`config.mk`:
```
export PLATFORM = ihp-sg13g2
export DESIGN_NAME = core_frame_loader
export DESIGN_NICKNAME = d
export VERILOG_FILES = /design/src/rtl/core_frame_loader.sv
export SDC_FILE = /design/constraint.sdc
export NUM_CORES = 1
export LEC_CHECK = 0
export ABC_CLOCK_PERIOD_IN_PS = 1200
export BUFFER_PORTS_ARGS = -buffer_cell sg13g2_buf_2
export CAP_MARGIN = 20
export CORE_ASPECT_RATIO = 1.5
export CORE_MARGIN = 20
export CORE_UTILIZATION = 45
export CTS_CLUSTER_DIAMETER = 120
export DETAILED_ROUTE_END_ITERATION = 10
export PLACE_DENSITY_LB_ADDON = 0.12
export RECOVER_POWER = 50
export SLEW_MARGIN = 5
export SYNTH_ARGS = -nofsm -noshare
export SYNTH_HDL_FRONTEND = slang
export SYNTH_SLANG_ARGS = --single-unit
```
`constraint.sdc`:
```
create_clock -name clk -period 1.2 [get_ports clk]
set_input_delay 0.06 -clock clk [delete_from_list [all_inputs] [get_ports clk]]
set_output_delay 0.06 -clock clk [all_outputs]
set_load 0.02 [all_outputs]
```
`src/rtl/core_frame_loader.sv`:
```
// core_frame_loader
// Per-core receive stage sitting directly behind the task scheduler.
// It assembles a LOAD_TIME-beat instruction frame from the scheduler's insn
// bus, captures an optional initial R0 value, serves instructions to the
// core pipeline through a registered fetch port, and reports Ready back to
// the scheduler (1 while idle or loading, 0 while the frame executes).
//
// Ports
//   clk, reset         clock, synchronous active-high reset
//   start              scheduler Start bit: a beat is present this cycle
//   insn_load_counter  index of the beat on insn_data
//   insn_data          one BUS_W-wide frame beat
//   init_r0_en         Init_R0_Vect bit (sampled on the first beat only)
//   init_r0            initial R0 value (sampled on the first beat only)
//   ready              1 = idle/loading, 0 = executing (register decode)
//   run                frame complete, pipeline may fetch
//   fetch_pc           instruction index within the frame
//   fetch_insn         instruction at fetch_pc, one cycle later
//   exec_done          pipeline pulse: frame finished
//   r0_load            one-cycle pulse: load r0_value into R0
//   r0_value           captured initial R0 value
//   frame_cnt          frames completed since reset, wraps 255->0
//   proto_err          sticky protocol-error flag, cleared only by reset
//
// Beat handshake: there is no backpressure. A beat is transferred on every
// cycle with start=1; it is accepted only when the FSM is in IDLE or LOAD and
// insn_load_counter equals the expected index. Any other beat (wrong index,
// or any beat while RUN) is dropped and sets proto_err. Once a load has begun
// start must stay high for every remaining beat; a gap aborts the load.
module core_frame_loader #(
  parameter int BUS_W     = 64,
  parameter int LOAD_TIME = 4,
  parameter int CNT_W     = 2,
  parameter int INSN_W    = 16,
  parameter int PC_W      = 4,
  parameter int REG_W     = 8
) (
  input  logic              clk,
  input  logic              reset,
  input  logic              start,
  input  logic [CNT_W-1:0]  insn_load_counter,
  input  logic [BUS_W-1:0]  insn_data,
  input  logic              init_r0_en,
  input  logic [REG_W-1:0]  init_r0,
  output logic              ready,
  output logic              run,
  input  logic [PC_W-1:0]   fetch_pc,
  output logic [INSN_W-1:0] fetch_insn,
  input  logic              exec_done,
  output logic              r0_load,
  output logic [REG_W-1:0]  r0_value,
  output logic [7:0]        frame_cnt,
  output logic              proto_err
);

  localparam int FRAME_W = BUS_W * LOAD_TIME;
  localparam int N_INSN  = FRAME_W / INSN_W;
  localparam logic [CNT_W-1:0] LAST_BEAT = CNT_W'(LOAD_TIME - 1);

  typedef enum logic [1:0] {
    IDLE = 2'd0,
    LOAD = 2'd1,
    RUN  = 2'd2
  } state_t;

  state_t           state;
  state_t           state_n;
  logic [CNT_W-1:0] exp_cnt;
  logic [CNT_W-1:0] exp_cnt_n;

  // Control strobes decoded by the next-state logic for the datapath.
  logic beat_wr;     // write insn_data into frame[exp_cnt]
  logic set_err;     // protocol violation this cycle
  logic r0_cap;      // capture init_r0 and pulse r0_load next cycle
  logic frame_done;  // frame retired: bump frame_cnt

  // Frame buffer seen both as beats (write side) and instructions (fetch side).
  logic [LOAD_TIME-1:0][BUS_W-1:0] frame;
  logic [N_INSN-1:0][INSN_W-1:0]   insn_view;

  assign insn_view = frame;

  // Ready and run are plain decodes of the state register, so there is no
  // combinational path from start to ready.
  assign ready = (state != RUN);
  assign run   = (state == RUN);

  // State register
  always_ff @(posedge clk) begin
    if (reset) begin
      state   <= IDLE;
      exp_cnt <= '0;
    end else begin
      state   <= state_n;
      exp_cnt <= exp_cnt_n;
    end
  end

  // Next-state and control decode
  always_comb begin
    state_n    = state;
    exp_cnt_n  = exp_cnt;
    beat_wr    = 1'b0;
    set_err    = 1'b0;
    r0_cap     = 1'b0;
    frame_done = 1'b0;
    case (state)
      IDLE: begin
        if (start) begin
          if (insn_load_counter == '0) begin
            beat_wr = 1'b1;
            r0_cap  = init_r0_en;
            if (LOAD_TIME == 1) begin
              state_n = RUN;
            end else begin
              state_n   = LOAD;
              exp_cnt_n = CNT_W'(1);
            end
          end else begin
            set_err = 1'b1;
          end
        end
      end
      LOAD: begin
        if (!start || (insn_load_counter != exp_cnt)) begin
          // Stall or out-of-order beat: drop the partial frame.
          set_err   = 1'b1;
          state_n   = IDLE;
          exp_cnt_n = '0;
        end else begin
          beat_wr = 1'b1;
          if (exp_cnt == LAST_BEAT) begin
            state_n   = RUN;
            exp_cnt_n = '0;
          end else begin
            exp_cnt_n = exp_cnt + CNT_W'(1);
          end
        end
      end
      RUN: begin
        // A beat during execution is never captured; exec_done still retires
        // the frame in the same cycle.
        if (start) begin
          set_err = 1'b1;
        end
        if (exec_done) begin
          state_n    = IDLE;
          frame_done = 1'b1;
        end
      end
      default: begin
        state_n   = IDLE;
        exp_cnt_n = '0;
      end
    endcase
  end

  // Frame storage needs no reset: run only rises after a complete load.
  always_ff @(posedge clk) begin
    if (beat_wr) begin
      frame[exp_cnt] <= insn_data;
    end
  end

  // Output registers
  always_ff @(posedge clk) begin
    if (reset) begin
      fetch_insn <= '0;
      r0_load    <= 1'b0;
      r0_value   <= '0;
      frame_cnt  <= '0;
      proto_err  <= 1'b0;
    end else begin
      r0_load <= r0_cap;
      if (r0_cap) begin
        r0_value <= init_r0;
      end
      if (state == RUN) begin
        fetch_insn <= insn_view[fetch_pc];
      end
      if (frame_done) begin
        frame_cnt <= frame_cnt + 8'd1;
      end
      if (set_err) begin
        proto_err <= 1'b1;
      end
    end
  end

endmodule
```
==> run_results.csv, run 1 <==
group,metric,value,unit
die,fp-row-count,75,
die,die_y,329.1,µm
critical_path,worstSetupEndpointType,"register",
die,initial_utilization,0.4594,
timing,maxClockFrequency,849.8,MHz
placement,port_buffers,118,
grt,grt_pass1_wl,66.28,mm
critical_path,path_class,"reg -> reg",
detailed_routing,ant_nets,0,
yosys,ys_ff_latch,294,
clock_network,cts_made_buffers,46,
yosys,synth.distinct_cells,35,
detailed_routing,wl,43.55,mm
critical_path,critPathArrivalTime,1320,ps
final_layout,n_fill_cell,2629,
placement,dpl.hpwl,32.56,mm
placement,place.gp.congestion,0.5029,
detailed_routing,post-route-drc-count,0,
timing,drv_slew,0,
detailed_routing,wl_per_cell,29.13,µm
timing,finalCritPeriodShare,0.9806,
timing,worst_slack,23.24,ps
final_layout,register_area,14400,µm²
yosys,ys_seq_area_frac,0.5746,
critical_path,path_max_fanout,8,
die,coreArea,54570,µm²
critical_path,critPathRequiredTime,1340,ps
detailed_routing,vias,7991,
detailed_routing,drt_pass1_iterations,4,
clock_network,cts-root-buf,"buf_16",
placement,dp.cells,1333,
timing,fin_crit,1177,ps
grt,grt-ovfl-total,0,
timing,setup_viol,0,
critical_path,startpoint_type,"register",
timing,final-hold-violation-count,0,
timing,slew_headroom,0.9075,
status,outcome,"complete, no violations",
final_layout,multi_input_area,8978,µm²
clock_network,cts_num_sinks,294,
final_layout,post-route-util,0.6030,
die,io-pin-count,119,
final_layout,area.growth.synth_to_final,31.27,%
yosys,synthFlopType,"dfrbpq_1",
grt,grt_max_degree,9,
die,dieArea,76580,µm²
worst_hold_path,hp-start,"insn_data[21]",
final_layout,drive_gt1_frac,0.1625,
detailed_routing,via_per_inst,5.345,
yosys,yosys_warnings,1,
grt,grt_pass1_vias,9032,
yosys,synthesis.area,25070,µm²
timing,fin_skew,5.877,ps
timing,drv_fanout,0,
grt,antenna_found_initial,0,
power_and_ir_drop,p_leak,1636,nW
yosys,synth.avg_cell_area,28.88,µm²
clock_network,path_clk_slew,20,ps
critical_path,regToRegStartpoint,"state[0]",
critical_path,worstSetupStartpoint,"state[0]",
timing,rsz0062_at_grt,"true",
final_layout,nNetsFinal,1576,
worst_hold_path,worstHoldPathType,"in -> reg",
final_layout,fin_cells,1495,
clock_network,cts_tree,"built",
power_and_ir_drop,ir_worst_vdd,13970,µV
job,cap_violations,0,
clock_network,htreeDepth,3,
clock_network,clk_latency,270,ps
die,n_tap_cell,0,
grt,grt.total_usage,0.07531,
final_layout,antenna-diode-count,0,
die,fp.dieW,232.7,µm
power_and_ir_drop,power.density,789.6,nW/µm²
yosys,netlist_instances,868,
clock_network,cts_buffer_depth,3,
placement,dp_slack,-86.99,ps
timing,worst_pin_slew,232.0,ps
detailed_routing,dr.first_iter.drc_count,232,
[worst max-delay path: stages (launching register included)]
cell and delay (ps):
dfrbpq_2 180, nor2b_2 100, nand4_1 120, buf_4 120, a21oi_2 90, buf_2 110
buf_8 90, buf_1 80, mux2_1 160
[power by group]
| part | internal [mW] | switching, mW |
|---|---|---|
| logic | 1.32 | 0.665 |
| clock network | 5.94 | 2.93 |
| registers | 14.8 | 0.372 |
[final timing paths]
kind	cells past startpoint	slack, ps	endpoint
setup / recovery	8	20	frame[142]
hold / removal	2	30	frame[149]
setup reg to reg	8	20	frame[142]
hold reg to reg	2	280	fetch_insn[10]
[metrics by stage]
stage | power (mW) | setup TNS (ps) | instance area, µm² | hold slack (ps)
6_report | 25.98 | 0 | 32910 | 25.44
5_1_grt | 26.74 | -12030 | 32910 | 1.212
4_1_cts | 26.09 | -232.1 | 32200 | -4.868
3_5_place_dp | 17.04 | -4225 | 28600 | 237.1
3_3_place_gp | 17.01 | -3287 | 28600 | 239.2
2_1_floorplan | 16.48 | 0 | 27190 | 169.3
[layout make-up]
type / instances / area share
flip-flops and latches: 294 / 0.4377
multi-input cells: 501 / 0.2728
repair buffers: 346 / 0.1550
clock buffers: 49 / 0.06755
tie cells: 294 / 0.06484
inverters: 10 / 0.001820
clock inverters: 1 / 0.0002206
[metal layers]
metal,wire length (µm),GRT usage,up-vias
Metal1,-,-,4475
Metal2,24240,0.1890,3496
Metal3,19160,0.1197,20
Metal4,149,0,0
Metal5,0,0,-
[synth_stat cells (all sizes together) (2+ instances only)]
library cell  instances  area share
a21o                  2      0.0010
a21oi                22      0.0088
a22oi                16      0.0069
and2                  2     0.00072
buf                  62       0.065
dfrbpq              294        0.57
inv                  10      0.0022
mux2                282        0.20
mux4                 61       0.093
nand2                38       0.011
nand2b                3      0.0011
nand3                22      0.0080
nand4                 3      0.0013
nor2                 10      0.0029
nor2b                 8      0.0032
nor3                  8      0.0035
nor4                  3      0.0022
o21ai                 7      0.0025
or2                   3      0.0011
xnor2                 7      0.0041
[flip-flops by register name, indices dropped and copies added (netlist names)]
name / flops
exp_cnt: 2
fetch_insn: 16
frame: 256
frame_cnt: 8
proto_err: 1
r0_load: 1
r0_value: 8
state: 2
[logic make-up after synthesis]
group | count (synthesis) | share of synthesized area
muxes | 343 | 0.2968
DFF | 294 | 0.5746
and+or+nand+nor | 102 | 0.03619
buffers and inverters | 72 | 0.06760
AOI/OAI and AO/OA | 48 | 0.01988
xor gates and xnor gates | 8 | 0.004632
other | 1 | 0.0002895
[what timing repair did]
item,CTS,global route
hold buffers,66,1
setup buffers,9,36
pin swaps,3,6
setup endpoints to repair,132,234
endpoints found under the hold margin,162,2
gates resized for setup,17,41
[placed cells by master (no fill, tap or decap), types with 2 or more instances in the layout]
cell type / netlist / layout
tiehi: 1 / 294
dfrbpq_1: 294 / 293
mux2_1: 282 / 282
buf_2: 11 / 108
buf_1: 14 / 102
buf_16: 28 / 83
dlygate4sd3_1: 0 / 67
mux4_1: 61 / 61
nand2_1: 36 / 36
buf_8: 4 / 26
nand3_1: 22 / 22
a21oi_1: 18 / 18
a22oi_1: 16 / 16
nor2_1: 10 / 10
inv_1: 9 / 9
buf_4: 5 / 9
xnor2_1: 7 / 7
o21ai_1: 7 / 7
nor2b_1: 6 / 6
nor3_2: 2 / 4
a21oi_2: 4 / 4
nor3_1: 6 / 4
nand4_1: 3 / 3
or2_1: 3 / 3
nand2b_1: 3 / 3
nor2b_2: 2 / 2
nand2_2: 2 / 2
nor4_2: 2 / 2
and2_1: 2 / 2
a21o_1: 2 / 2
(Power assumes the default switching activity.)
==> inputs of run 2 (changes only) <==
--- a/config.mk
+++ b/config.mk
@@ -14,7 +14,6 @@
 export CTS_CLUSTER_DIAMETER = 120
 export DETAILED_ROUTE_END_ITERATION = 10
 export PLACE_DENSITY_LB_ADDON = 0.12
-export RECOVER_POWER = 50
 export SLEW_MARGIN = 5
 export SYNTH_ARGS = -nofsm -noshare
 export SYNTH_HDL_FRONTEND = slang
==> run 2 against run 1 <==
Net effect:
- clock power hardly changed
- combinational power is essentially flat
- global-route usage unchanged
- highest routed layer unchanged
- total power hardly changed
- critical endpoint unchanged
- count of clock-buffer cells in the layout did not move
- via count up 0.20%
- wire length rose by 0.10%
- cell area grew 0.20%
- maximum frequency decreased by 0.26%
- critical path depth unchanged
- cell count unchanged
- utilization up 0.12 points
==> run_results.csv, run 2 (synthesis results as in run 1) <==
group,metric,value,unit
final_layout,largest-register,"frame",
power_and_ir_drop,power_frac_comb,0.077,
detailed_routing,via_per_inst,5.356,
clock_network,cts_buffer_depth,3,
clock_network,cts_made_buffers,46,
timing,fin_crit,1180,ps
clock_network,cts-root-buf,"buf_16",
die,n_tap_cell,0,
grt,grt.total_usage,0.07531,
final_layout,area.growth.synth_to_final,31.53,%
critical_path,path_cells,"nor2b_2 > nand4_1 > buf_4 > a21oi_2 > buf_2 > buf_8 > buf_1 > mux2_1",
placement,dpl.hpwl,32.56,mm
critical_path,path_class,"reg -> reg",
timing,rsz0062_at_grt,"true",
status,outcome,"complete, no violations",
die,io-pin-count,119,
worst_hold_path,hp-start,"insn_data[21]",
final_layout,layout_commonest_cell,"tiehi",
timing,maxClockFrequency,847.6,MHz
critical_path,r2r_slack,20,ps
worst_hold_path,holdPathEnd,"frame[149]",
detailed_routing,dr.first_iter.drc_count,240,
job,cap_violations,0,
final_layout,post-route-util,0.6042,
critical_path,regToRegStartpoint,"state[0]",
timing,setup_viol,0,
critical_path,critPathArrivalTime,1320,ps
critical_path,critPathRequiredTime,1340,ps
power_and_ir_drop,p_leak,1638,nW
grt,grt_max_degree,9,
die,fp-row-count,75,
clock_network,htreeDepth,3,
critical_path,path_delay_family,"buffers and inverters",
timing,fin_setup_tns,0,ps
final_layout,largestRegisters,"frame: 256 flops, fetch_insn: 16 flops",
final_layout,antenna-diode-count,0,
power_and_ir_drop,ir_worst_vdd,14060,µV
power_and_ir_drop,power.density,787.9,nW/µm²
critical_path,path_buf_inv,4,
die,die_y,329.1,µm
clock_network,path_clk_slew,20,ps
critical_path,worstRegToRegCells,8,
grt,grt_pass1_wl,66.28,mm
critical_path,max_stage_delay,180,ps
detailed_routing,routed-wl-metal4,231,µm
power_and_ir_drop,sw_frac_of_total,0.1524,
placement,place.gp.congestion,0.5029,
timing,slew_headroom,0.9075,
critical_path,startpoint_type,"register",
detailed_routing,wl,43.59,mm
critical_path,worstSetupEndpointType,"register",
die,dieArea,76580,µm²
die,coreArea,54570,µm²
timing,fin_skew,6.432,ps
power_and_ir_drop,p_sw,3.959,mW
die,fp.dieW,232.7,µm
placement,port_buffers,118,
timing,drv_fanout,0,
detailed_routing,metal2_length,24.12,mm
critical_path,path_max_fanout,8,
worst_hold_path,worstHoldPathType,"in -> reg",
final_layout,most-common-layout-cells,"294 x tiehi, 293 x dfrbpq_1, 282 x mux2_1",
power_and_ir_drop,clock_power_share,0.341,
clock_network,cts_num_sinks,294,
die,initial_utilization,0.4594,
detailed_routing,post-route-drc-count,0,
critical_path,crit-reg2reg-capture,"frame[142]",
detailed_routing,wl_metal3,19.24,mm
detailed_routing,vias,8007,
timing,finalCritPeriodShare,0.9832,
critical_path,slowest_stage,"dfrbpq_2",
timing,final-hold-violation-count,0,
power_and_ir_drop,p_seq_frac,0.582,
grt,grt-ovfl-total,0,
power_and_ir_drop,p_int,22.02,mW
detailed_routing,wl_per_cell,29.16,µm
clock_network,clk_latency,270,ps
timing,drv_slew,0,
clock_network,cts_tree,"built",
timing,worst_pin_slew,232.0,ps
final_layout,largest_register_ffs,256,
worst_hold_path,hold_depth,2,
grt,grt_pass1_vias,9032,
detailed_routing,ant_nets,0,
detailed_routing,drt_pass1_iterations,4,
grt,antenna_found_initial,0,
final_layout,nNetsFinal,1576,
final_layout,n_fill_cell,2607,
final_layout,drive_gt1_frac,0.1860,
[run 2: cell count changes in the layout (fill, tap and decap cells not counted)]
cell | before | now
buf_1 | 102 | 68
buf_2 | 108 | 142
nor2b_1 | 6 | 5
nor2b_2 | 2 | 3
[run 2: final cells by class]
type / count / area, µm² / area share
tie cells: 294 / 2134 / 0.06471
clock inverters: 1 / 7.258 / 0.0002201
multi-input cells: 501 / 8981 / 0.2724
repair buffers: 346 / 5162 / 0.1566
clock buffers: 49 / 2223 / 0.06741
inverters: 10 / 59.88 / 0.001816
flip-flops and latches: 294 / 14400 / 0.4369
[run 2: timing repair]
| item | in CTS | in global routing |
|---|---|---|
| hold endpoints to repair | 162 | 2 |
| pin swaps | 3 | 6 |
| endpoints found under the setup margin | 132 | 234 |
| setup buffers | 9 | 36 |
| resized for setup | 17 | 41 |
| hold buffers | 66 | 1 |
[run 2: power groups by stage]
stage,logic [mW],clock network (mW),registers (mW)
final,1.99,8.86,15.1
after global routing,2.17,9.34,15.2
after CTS,1.96,9.00,15.1
after detailed placement,1.81,0,15.2
after global placement,1.79,0,15.2
after floorplan,1.40,0,15.1
[run 2: metrics by stage]
step | hold slack, ps | instances | power [mW] | setup slack (ps) | cell area [µm²]
floorplan | 169.3 | 1161 | 16.48 | 58.85 | 27190
global placement | 239.2 | 1333 | 17.01 | -69.98 | 28600
detailed placement | 237.1 | 1333 | 17.04 | -86.99 | 28600
CTS | -4.868 | 1458 | 26.09 | -18.29 | 32200
global route | 1.212 | 1495 | 26.74 | -88.93 | 32970
finish | 25.85 | 1495 | 25.98 | 20.16 | 32970
[run 2: worst max path at each step]
stage,depth (start not counted),end,slack (ps),startpoint
2_1_floorplan,8,frame[118],60,exp_cnt[0]
3_3_place_gp,7,frame[247],-70,state[0]
3_5_place_dp,7,frame[247],-90,state[0]
4_1_cts,7,frame[155],-20,exp_cnt[0]
5_1_grt,8,frame[71],-90,exp_cnt[1]
6_report,8,frame[142],20,state[0]
[run 2: layer usage]
layer / global-route usage / share of wire
Metal5: 0 / 0
Metal4: 0 / 0.0053
Metal3: 0.1197 / 0.44
Metal2: 0.1890 / 0.55
